### src/rtl/mem_stage_access_unit.sv
// mem_stage_access_unit
//   MEM-stage consumer of the EX/MEM register. Runs the data-memory request/ready
//   handshake for loads and stores, stalls the front of the pipeline while an access
//   is outstanding, and owns the MEM/WB pipeline register.
//
// Ports
//   clk, reset               clock, synchronous active-high reset
//   MEM_*                    EX/MEM register outputs (controls, address, store data, rd, PC+4)
//   mem_req/we/addr/wdata    registered data-memory request
//   mem_rdata, mem_ready     data-memory response (ready only looked at in REQ)
//   stall                    combinational; holds EX/MEM and earlier stages
//   WB_*                     MEM/WB register outputs
//   mem_error                sticky access-timeout flag
//
// Build option
//   MEM_TIMEOUT_EN  when defined, a REQ lasting TIMEOUT_CYCLES without mem_ready is
//                   aborted with all-ones read data and mem_error set. When undefined,
//                   REQ waits for mem_ready indefinitely and mem_error is tied low.
module mem_stage_access_unit #(
  parameter int unsigned DATA_WIDTH     = 16,
  parameter int unsigned REG_ADDR_WIDTH = 2,
  parameter int unsigned TIMEOUT_CYCLES = 255,
  parameter int unsigned TIMEOUT_WIDTH  = 8
) (
  input  logic                      clk,
  input  logic                      reset,
  input  logic                      MEM_MemRead,
  input  logic                      MEM_MemWrite,
  input  logic                      MEM_RegWrite,
  input  logic                      MEM_MemtoReg,
  input  logic [DATA_WIDTH-1:0]     MEM_ALUResult,
  input  logic [DATA_WIDTH-1:0]     MEM_BusB_forwarded,
  input  logic [REG_ADDR_WIDTH-1:0] MEM_WriteRegister,
  input  logic [DATA_WIDTH-1:0]     MEM_PC4,
  input  logic                      MEM_JLControl,
  output logic                      mem_req,
  output logic                      mem_we,
  output logic [DATA_WIDTH-1:0]     mem_addr,
  output logic [DATA_WIDTH-1:0]     mem_wdata,
  input  logic [DATA_WIDTH-1:0]     mem_rdata,
  input  logic                      mem_ready,
  output logic                      stall,
  output logic                      WB_RegWrite,
  output logic                      WB_MemtoReg,
  output logic                      WB_JLControl,
  output logic [DATA_WIDTH-1:0]     WB_ReadData,
  output logic [DATA_WIDTH-1:0]     WB_ALUResult,
  output logic [DATA_WIDTH-1:0]     WB_PC4,
  output logic [REG_ADDR_WIDTH-1:0] WB_WriteRegister,
  output logic                      mem_error
);

  // Timeout limit must be non-zero and representable in the counter.
  if ((TIMEOUT_CYCLES == 32'd0) ||
      (64'(TIMEOUT_CYCLES) >= (64'(1) << TIMEOUT_WIDTH))) begin : g_bad_timeout
    $error("TIMEOUT_CYCLES must be in 1 .. 2**TIMEOUT_WIDTH-1");
  end

  typedef enum logic [1:0] {
    ST_IDLE = 2'd0,
    ST_REQ  = 2'd1,
    ST_DONE = 2'd2
  } state_e;

  state_e                    state_q, state_d;
  logic                      req_q, req_d;
  logic                      we_q, we_d;
  logic [DATA_WIDTH-1:0]     addr_q, addr_d;
  logic [DATA_WIDTH-1:0]     wdata_q, wdata_d;
  logic [DATA_WIDTH-1:0]     rdata_q, rdata_d;
  logic                      wb_regwrite_q, wb_regwrite_d;
  logic                      wb_memtoreg_q, wb_memtoreg_d;
  logic                      wb_jl_q, wb_jl_d;
  logic [DATA_WIDTH-1:0]     wb_rdata_q, wb_rdata_d;
  logic [DATA_WIDTH-1:0]     wb_alu_q, wb_alu_d;
  logic [DATA_WIDTH-1:0]     wb_pc4_q, wb_pc4_d;
  logic [REG_ADDR_WIDTH-1:0] wb_rd_q, wb_rd_d;

  logic access_c;
  logic load_c;

  // A simultaneous read+write is treated as a write.
  assign access_c = MEM_MemRead | MEM_MemWrite;
  assign load_c   = MEM_MemRead & ~MEM_MemWrite;
  assign stall    = access_c & (state_q != ST_DONE);

`ifdef MEM_TIMEOUT_EN
  logic [TIMEOUT_WIDTH-1:0] tmo_cnt_q, tmo_cnt_d;
  logic                     err_q, err_d;
`endif

  // Next-state, memory request and MEM/WB register update.
  always_comb begin
    state_d       = state_q;
    req_d         = req_q;
    we_d          = we_q;
    addr_d        = addr_q;
    wdata_d       = wdata_q;
    rdata_d       = rdata_q;
    wb_regwrite_d = wb_regwrite_q;
    wb_memtoreg_d = wb_memtoreg_q;
    wb_jl_d       = wb_jl_q;
    wb_rdata_d    = wb_rdata_q;
    wb_alu_d      = wb_alu_q;
    wb_pc4_d      = wb_pc4_q;
    wb_rd_d       = wb_rd_q;
`ifdef MEM_TIMEOUT_EN
    tmo_cnt_d     = tmo_cnt_q;
    err_d         = err_q;
`endif

    unique case (state_q)
      ST_IDLE: begin
        if (access_c) begin
          state_d = ST_REQ;
          req_d   = 1'b1;
          we_d    = MEM_MemWrite;
          addr_d  = MEM_ALUResult;
          wdata_d = MEM_BusB_forwarded;
`ifdef MEM_TIMEOUT_EN
          tmo_cnt_d = '0;
`endif
        end
      end
      ST_REQ: begin
        if (mem_ready) begin
          state_d = ST_DONE;
          req_d   = 1'b0;
          rdata_d = mem_rdata;
        end
`ifdef MEM_TIMEOUT_EN
        // Abort on the edge that ends the TIMEOUT_CYCLES-th unanswered REQ cycle.
        else if (tmo_cnt_q == TIMEOUT_WIDTH'(TIMEOUT_CYCLES - 32'd1)) begin
          state_d = ST_DONE;
          req_d   = 1'b0;
          rdata_d = '1;
          err_d   = 1'b1;
        end else begin
          tmo_cnt_d = tmo_cnt_q + TIMEOUT_WIDTH'(1);
        end
`endif
      end
      ST_DONE: state_d = ST_IDLE;
      default: state_d = ST_IDLE;
    endcase

    // Stalled cycles leave a bubble in WB; data fields keep their last values.
    if (!stall) begin
      wb_regwrite_d = MEM_RegWrite;
      wb_memtoreg_d = MEM_MemtoReg;
      wb_jl_d       = MEM_JLControl;
      wb_rdata_d    = load_c ? rdata_q : '0;
      wb_alu_d      = MEM_ALUResult;
      wb_pc4_d      = MEM_PC4;
      wb_rd_d       = MEM_WriteRegister;
    end else begin
      wb_regwrite_d = 1'b0;
      wb_memtoreg_d = 1'b0;
    end
  end

  // State and output registers; reset also drops any in-flight request.
  always_ff @(posedge clk) begin
    if (reset) begin
      state_q       <= ST_IDLE;
      req_q         <= 1'b0;
      we_q          <= 1'b0;
      addr_q        <= '0;
      wdata_q       <= '0;
      rdata_q       <= '0;
      wb_regwrite_q <= 1'b0;
      wb_memtoreg_q <= 1'b0;
      wb_jl_q       <= 1'b0;
      wb_rdata_q    <= '0;
      wb_alu_q      <= '0;
      wb_pc4_q      <= '0;
      wb_rd_q       <= '0;
`ifdef MEM_TIMEOUT_EN
      tmo_cnt_q     <= '0;
      err_q         <= 1'b0;
`endif
    end else begin
      state_q       <= state_d;
      req_q         <= req_d;
      we_q          <= we_d;
      addr_q        <= addr_d;
      wdata_q       <= wdata_d;
      rdata_q       <= rdata_d;
      wb_regwrite_q <= wb_regwrite_d;
      wb_memtoreg_q <= wb_memtoreg_d;
      wb_jl_q       <= wb_jl_d;
      wb_rdata_q    <= wb_rdata_d;
      wb_alu_q      <= wb_alu_d;
      wb_pc4_q      <= wb_pc4_d;
      wb_rd_q       <= wb_rd_d;
`ifdef MEM_TIMEOUT_EN
      tmo_cnt_q     <= tmo_cnt_d;
      err_q         <= err_d;
`endif
    end
  end

  assign mem_req          = req_q;
  assign mem_we           = we_q;
  assign mem_addr         = addr_q;
  assign mem_wdata        = wdata_q;
  assign WB_RegWrite      = wb_regwrite_q;
  assign WB_MemtoReg      = wb_memtoreg_q;
  assign WB_JLControl     = wb_jl_q;
  assign WB_ReadData      = wb_rdata_q;
  assign WB_ALUResult     = wb_alu_q;
  assign WB_PC4           = wb_pc4_q;
  assign WB_WriteRegister = wb_rd_q;
`ifdef MEM_TIMEOUT_EN
  assign mem_error        = err_q;
`else
  assign mem_error        = 1'b0;
`endif

endmodule

### config.mk
export PLATFORM = asap7
export DESIGN_NAME = mem_stage_access_unit
export DESIGN_NICKNAME = d
export VERILOG_FILES = /design/src/rtl/mem_stage_access_unit.sv
export SDC_FILE = /design/constraint.sdc
export NUM_CORES = 1
export LEC_CHECK = 0
export BUFFER_PORTS_ARGS = -buffer_cell BUFx4_ASAP7_75t_R
export CORE_UTILIZATION = 55
export CORNER = TC
export CTS_BUF_LIST = BUFx2_ASAP7_75t_R
export CTS_CLUSTER_SIZE = 25
export DETAILED_ROUTE_END_ITERATION = 6
export PLACE_DENSITY = 0.85
export REMOVE_ABC_BUFFERS = 1
export SYNTH_ARGS = -nofsm -noshare
export SYNTH_HDL_FRONTEND = slang
export SYNTH_SLANG_ARGS = --single-unit
### constraint.sdc
# times in ps, capacitances in fF
create_clock -name clk -period 424 [get_ports clk]
set_clock_uncertainty 10 [all_clocks]
set_input_delay 42.4 -clock clk [delete_from_list [all_inputs] [get_ports clk]]
set_output_delay 42.4 -clock clk [all_outputs]
set_load 3 [all_outputs]
==> metrics.md, run 1 <==
| Metric | Value |
|---|---|
| Outcome | `completed` |
| Final Cycle Share | `0.7943` |
| Dpl hpwl | `945.9 µm` |
| Share of layout cells above drive strength 1 | `0.4965` |
| Post-cts resize count | `0` |
| Worst hold path type | `in -> reg` |
| Highest clock rate | `approximately 3.0 GHz` |
| Chip width | `12.96 µm` |
| Initial Utilization | `0.5611` |
| Post-route DRC | `0` |
| Register area share after synthesis | `0.4632` |
| # fillers | `~530` |
| Max-Cap Viols | `0` |
| Register Area | `30.63 µm²` |
| Syn_area_per_cell | `roughly 0.13 µm²` |
| Placeable Area | `between 100 and 150 µm²` |
| Setup TNS | `0 ps` |
| Setup CP Type | `reg -> out` |
| # hold bufs at CTS | `about 60` |
| Synth area leader | `DFFHQNx1` |
| Synth top area cells | `DFFHQNx1 (46%), OA211x2 (12%), AOI211x1 (9.3%)` |
| Slew Viols, Final | `0` |
| Avg WL per Cell | `about 1.9 µm` |
| Area Overhead vs Synth | `32.49%` |
| Netlist Area Pre-Place | `66.11 µm²` |
| Clock Path Buffers | `2` |
| Largest net degree at the start of global routing | `61` |
| Crit-path slowest cell | `DFFHQNx2` |
| Residual antenna-violating net count after detailed routing | `0` |
| RSZ-0062 raised after global routing | `no` |
| Max incr delay on CP | `71 ps` |
| # Post-CTS Setup Buffers | `0` |
| Setup WS pre-CTS | `about 120 ps` |
| CP cell instances | `BUFx6f, OAI21x1, INVx2, BUFx4` |
| Vias | `between 5k and 6k` |
| Library cells used by synthesis | `25` |
| Port buffer count | `161` |
| GPL Wtd Cong | `between 0.5 and 0.6` |
| First-pass DRT Iterations | `4` |
| CP required | `between 300 and 400 ps` |
| Fin crit period | `roughly 340 ps` |
| Worst-path maximum fanout | `between 50 and 60` |
| Die ar. | `168.0 µm²` |
| Fin. Hold Viols | `0` |
| Cell leakage power | `77.06 nW` |
| Sink Count | `~110` |
| Synth Instances | `~490` |
| Startpoint Class | `register` |
| H-tree depth | `3` |
| Setup WS post-layout | `87.24 ps` |
| Gr ovfl total | `0` |
| Tot GR Track Use | `0.1071` |
| Worst-margin pin slew | `about 210 ps` |
| Drt total wl | `between 1000 and 1500 µm` |
| Synthesis Warnings | `1` |
| Share of flip-flops with an asynchronous set or reset | `0` |
| Seq cells post-synth | `between 100 and 150` |
| Maximum vdd ir drop | `approximately 0.0043 V` |
| Vias per cell | `6.607` |
| Ant. Diodes | `0` |
| Num CTS Buffers | `9` |
| Endpoint class of the critical path | `primary output` |
| CTS root buffer | `BUFx2` |
| IO Pins | `around 160` |
| Rows | `40` |
| First-pass GRT wire length | `around 2400 µm` |
| Post-synth top area share | `0.4632` |
| Main synth FF type | `DFFHQNx1` |
| Vias in the first global route | `5079` |
| Pwr per Cell Area | `7091 nW/µm²` |
| R2r setup slk | `123 ps` |
| Slew headroom | `0.3496` |
| Critical path arrival | `between 200 and 300 ps` |
| Nets | `781` |
| Area of the multi-input gates | `around 25 µm²` |
| Die Y | `12.96 µm` |
| Clk slew on worst S/H paths | `around 46 ps` |
| Final setup violation count | `0` |
| Clock Latency Late Sink | `69 ps` |
| First DRT Iteration DRCs | `around 150` |
| CTS tree | `done` |
registers in the layout (all words and copies together), names as in the netlist, 2 cells and up:
register,count
WB_ALUResult,16
mem_wdata,16
state_q,2
WB_WriteRegister,2
mem_addr,16
WB_PC4,16
WB_ReadData,16
rdata_q,16
placed cells by master (no fill, tap or decap), types with 4 or more instances in the layout:
master    Yosys  final
BUFx4         0    161
INVx1       125    124
DFFHQNx1    105    104
BUFx2        21     90
OA211x2      67     67
AOI211x1     35     35
NOR2x1       20     20
AO32x1       18     18
AO21x1       17     17
NAND2x1      17     17
AND5x1       16     16
OR2x2        15     15
INVx2         3      8
AND3x1        4      4
BUFx3        10      4
final timing paths:
kind | startpoint | end | cells past startpoint
worst max-delay path | state_q[1]$_SDFFE_PP0P_ | stall | 4
worst min-delay path | MEM_PC4[1] | WB_PC4[1]$_SDFFE_PP0N_ | 4
worst max register to register | state_q[1]$_SDFFE_PP0P_ | WB_PC4[11]$_SDFFE_PP0N_ | 5
worst min register to register | rdata_q[11]$_SDFFE_PP0P_ | WB_ReadData[11]$_SDFFE_PP0N_ | 2
cell usage after synthesis, types with 3 or more instances:
master and count:
AND3x1 4, NOR2x1 20, DFFHQNx1 105, AO32x1 18
AND5x1 16, NAND2x1 17, INVx1 125, INVx2 3
OR2x2 15, BUFx6f 6, AOI211x1 35, BUFx4f 3
OA211x2 67, BUFx12f 4, AO21x1 17, BUFx3 10
BUFx2 21
worst max-delay path: cells and delay by family, from the launching register on:
kind / cells / cell delay (ps)
compound gates: 1 / 29
buf+inv: 3 / 112
flops: 1 / 71
cell type report:
type                    count  share of cell area
clock buffers              10            0.008324
clock inverters             5            0.003496
inverters                 128             0.06459
multi-input cells         216              0.2868
flip-flops and latches    105              0.3498
well taps                  80             0.02664
tie cells                   1           0.0004994
repair buffers            246              0.2599
layer usage:
metal / share of wire / track usage / wire [µm] / vias up
M7: 0 / 0 / 0 / -
M6: 0 / 0 / 0 / 0
M5: 0.060 / 0.04424 / 89 / 0
M4: 0.12 / 0.04547 / 184 / 105
M3: 0.48 / 0.2131 / 710 / 379
M2: 0.34 / 0.2241 / 506 / 2674
M1: - / - / - / 2068
logic make-up (layout without fill, tap and decap cells):
group / Yosys count / after routing / share of synthesized area
flops: 105 / 105 / 0.4632
simple gates: 77 / 77 / 0.1116
buf+inv: 172 / 389 / 0.1562
other cells: 1 / 1 / 0.0006617
compound gates: 139 / 139 / 0.2684
power by group:
part	total [W]	switching (W)	internal, W
Combinational	0.000174	0.0000818	0.0000921
Clock	0.000119	0.0000922	0.0000273
Sequential	0.000328	0.00000892	0.000319
Total	0.000621	0.000183	0.000438
metrics by stage:
step / hold WS (ps) / total power, W / instances / utilization / area (µm²)
floorplan: 28.09 / 0.0004347 / 450 / - / 61.43
global placement: 56.73 / 0.0005000 / 696 / 0.6851 / 80.71
detailed placement: 57.03 / 0.0005016 / 696 / 0.6851 / 80.71
CTS: 0.6950 / 0.0006187 / 770 / 0.7304 / 86.05
global route: 0.2409 / 0.0006401 / 791 / 0.7434 / 87.58
finish: 5.177 / 0.0006210 / 791 / 0.7434 / 87.58
Note: power is estimated with default switching activity, not from simulation.
==> inputs of run 2 (changes only) <==
--- a/config.mk
+++ b/config.mk
@@ -6,12 +6,12 @@
 export NUM_CORES = 1
 export LEC_CHECK = 0
 export BUFFER_PORTS_ARGS = -buffer_cell BUFx4_ASAP7_75t_R
-export CORE_UTILIZATION = 55
+export CORE_UTILIZATION = 54
 export CORNER = TC
 export CTS_BUF_LIST = BUFx2_ASAP7_75t_R
 export CTS_CLUSTER_SIZE = 25
 export DETAILED_ROUTE_END_ITERATION = 6
-export PLACE_DENSITY = 0.85
+export PLACE_DENSITY = 0.84
 export REMOVE_ABC_BUFFERS = 1
 export SYNTH_ARGS = -nofsm -noshare
 export SYNTH_HDL_FRONTEND = slang
==> constraint.sdc (replaced) <==
# times in ps, capacitances in fF
create_clock -name clk -period 320 [get_ports clk]
set_clock_uncertainty 10 [all_clocks]
set_input_delay 32 -clock clk [delete_from_list [all_inputs] [get_ports clk]]
set_output_delay 32 -clock clk [all_outputs]
set_load 3 [all_outputs]
==> run 2 against run 1 <==
  * First-iteration DRC count rose by 8.8%
  * Routed wire length rose by 8.9%
  * Sequential share of layout area fell by 1.6 points
  * Flip-flop and latch count did not move
  * Worst setup slack got worse by 69 ps
  * Hold slack got worse by 0.62 ps
  * Sequential power rose by 32%
  * Clock-buffer cell count did not move
  * Combinational power rose by 41%
  * Critical path type unchanged
  * Critical endpoint unchanged
  * Largest cell class unchanged
  * Largest power group unchanged
==> metrics.md, run 2 (synthesis results as in run 1) <==
| Metric | Value |
|---|---|
| Outcome | `completed` |
| Chip width | `13.06 µm (+0.78%)` |
| Net Switching | `0.0002535 W (+39%)` |
| Most common cell after layout, fill and taps aside | `BUFx4` |
| H-tree depth | `3 (unchanged)` |
| Num CTS Buffers | `9 (unchanged)` |
| Tot GR Track Use | `0.1154 (+0.008325)` |
| Clock Latency Late Sink | `68 ps (about the same)` |
| CTS root buffer | `BUFx2` |
| Fin. Hold Viols | `0 (unchanged)` |
| Slew Viols, Final | `0 (unchanged)` |
| Dpl hpwl | `963.3 µm (+1.8%)` |
| First DRT Iteration DRCs | `160 (+8.8%)` |
| Gr ovfl total | `0 (unchanged)` |
| Switching share of power | `0.2996 (+0.005191)` |
| GPL Wtd Cong | `0.5758 (+7.2%)` |
| Die ar. | `170.7 µm² (+1.6%)` |
| Final std cells w/o fill | `843 (+6.6%)` |
| Clock share of power | `0.197 (+0.005)` |
| First-pass GRT wire length | `2554 µm (+8.4%)` |
| First-pass DRT Iterations | `4 (unchanged)` |
| CP Launch Point | `state_q[1]$_SDFFE_PP0P_` |
| Sink Count | `105 (unchanged)` |
| Start of the worst register-to-register path | `state_q[1]$_SDFFE_PP0P_` |
| Vias | `5584 (+6.9%)` |
| Share of layout cells above drive strength 1 | `0.5295 (+0.03301)` |
| Initial Utilization | `0.5556 (-0.005504)` |
| CTS tree | `done` |
| Crit-path slowest cell | `DFFHQNx1` |
| Residual antenna-violating net count after detailed routing | `0 (unchanged)` |
| Pwr per Cell Area | `9222 nW/µm² (+30%)` |
| Min-delay src | `MEM_ALUResult[9]` |
| Most frequent cells in the layout | `BUFx4 (161), BUFx2 (137), INVx1 (124), DFFHQNx1 (105), OA211x2 (67)` |
| Placeable Area | `119.0 µm² (+0.99%)` |
| Worst hold path type | `in -> reg` |
| Vias per cell | `6.624 (+0.26%)` |
| Cell leakage power | `81.45 nW (+5.7%)` |
| Slew headroom | `0.2550 (-0.09454)` |
| CP bufs+invs | `3 (unchanged)` |
| Highest clock rate | `between 3 and 4 GHz` |
| Worst-path maximum fanout | `55 (unchanged)` |
| M4 WL post-DR | `217 µm (+18%)` |
| Vias in the first global route | `5364 (+5.6%)` |
| Setup CP Type | `reg -> out` |
| Drt total wl | `1623 µm (+8.9%)` |
| CP cell instances | `BUFx10, OAI21x1, INVx3, BUFx4` |
| Top Metal Used | `M5` |
| CP required | `278 ps (-94 ps)` |
| Largest net degree at the start of global routing | `56 (-8.2%)` |
| Clk slew on worst S/H paths | `48 ps (+2 ps)` |
| Nets | `832 (+6.5%)` |
| IO Pins | `163 (unchanged)` |
| Fin crit period | `302.0 ps` |
| Post-route DRC | `0 (unchanged)` |
| Critical path arrival | `260 ps (-24 ps)` |
| Ant. Diodes | `0 (unchanged)` |
| Top Family by Delay on Critical Path | `buffers and inverters` |
| Maximum vdd ir drop | `0.006002 V (+38%)` |
| Endpoint class of the critical path | `primary output` |
| Internal | `0.0005924 W (+35%)` |
| Die Y | `13.06 µm (+0.78%)` |
| Setup WS post-layout | `18.05 ps (-69.19 ps)` |
| Max incr delay on CP | `65 ps (-6 ps)` |
| Sequential share of power | `0.513 (-0.015)` |
| Wl on M2 | `548 µm (+8.3%)` |
| Port buffer count | `161 (unchanged)` |
| Gate power share | `0.290 (+0.010)` |
| Clock Path Buffers | `2 (unchanged)` |
| Avg WL per Cell | `1.925 µm (+2.1%)` |
| Final Cycle Share | `0.9436` |
| Setup WS pre-CTS | `62.75 ps (-53.20 ps)` |
| Startpoint Class | `register` |
| Final setup violation count | `0 (unchanged)` |
| Max-Cap Viols | `0 (unchanged)` |
| RSZ-0062 raised after global routing | `no` |
| Placed instance count | `698 (+0.29%)` |
| WHS | `4.557 ps (-0.6201 ps)` |
| Area Overhead vs Synth | `38.75%` |
| M3 wire len | `788 µm (+11%)` |
| Worst-margin pin slew | `238.4 ps (+30.25 ps)` |
| Rows | `40 (unchanged)` |
-- run 2: layer usage --
| metal | vias to the layer above | GRT usage |
|---|---|---|
| M7 | - | 0 |
| M1 | 2171 | - |
| M6 | 0 | 0 |
| M3 | 405 | 0.2289 |
| M2 | 2922 | 0.2445 |
| M4 | 86 | 0.05929 |
| M5 | 0 | 0.03319 |
-- run 2: cell type report --
cell class | instances | area (µm²)
Fill cell | 514 | 27.25
Tap cell | 80 | 2.333
Timing Repair Buffer | 297 | 26.77
Inverter | 128 | 5.672
Multi-Input combinational cell | 216 | 25.12
Tie cell | 1 | 0.04374
Clock inverter | 6 | 0.4374
Sequential cell | 105 | 30.62
Clock buffer | 10 | 0.7290
-- run 2: worst reg2reg max path, stage delays in order (launching register included) --
cell and delay, ps:
DFFHQNx1 65, BUFx10 40, OAI21x1 30, BUFx6f 35, AND3x1 60, BUFx2 20
-- run 2: path summary, 6_finish.rpt --
kind,to,slack [ps],depth (start not counted)
setup / recovery,stall,18,4
hold / removal,WB_ALUResult[9]$_SDFFE_PP0N_,5,4
setup reg to reg,WB_MemtoReg$_SDFF_PP0_,52,5
hold reg to reg,WB_ReadData[0]$_SDFFE_PP0N_,54,2
-- run 2: power groups by stage --
stage	Clock (W)	Sequential [W]	Combinational, W
3_5_place_dp	0	0.000452	0.000216
5_1_grt	0.000178	0.000436	0.000256
4_1_cts	0.000167	0.000434	0.000239
2_1_floorplan	0	0.000451	0.000125
6_report	0.000167	0.000434	0.000245
3_3_place_gp	0	0.000451	0.000214
-- run 2: through the flow --
step	TNS, ps	instance area [µm²]	util	power, W
6_report	0	91.72	0.7710	0.0008459
3_5_place_dp	0	81.05	0.6813	0.0006673
5_1_grt	0	91.72	0.7710	0.0008699
4_1_cts	0	90.31	0.7591	0.0008405
2_1_floorplan	-9516	61.43	-	0.0005760
3_3_place_gp	0	81.05	0.6813	0.0006652
-- run 2: timing repair --
item,CTS,global route
hold buffers,110,17
setup endpoints to repair,1,1
gates resized for setup,3,0
setup buffers,0,2
pin swaps,0,1
hold endpoints to repair,70,17
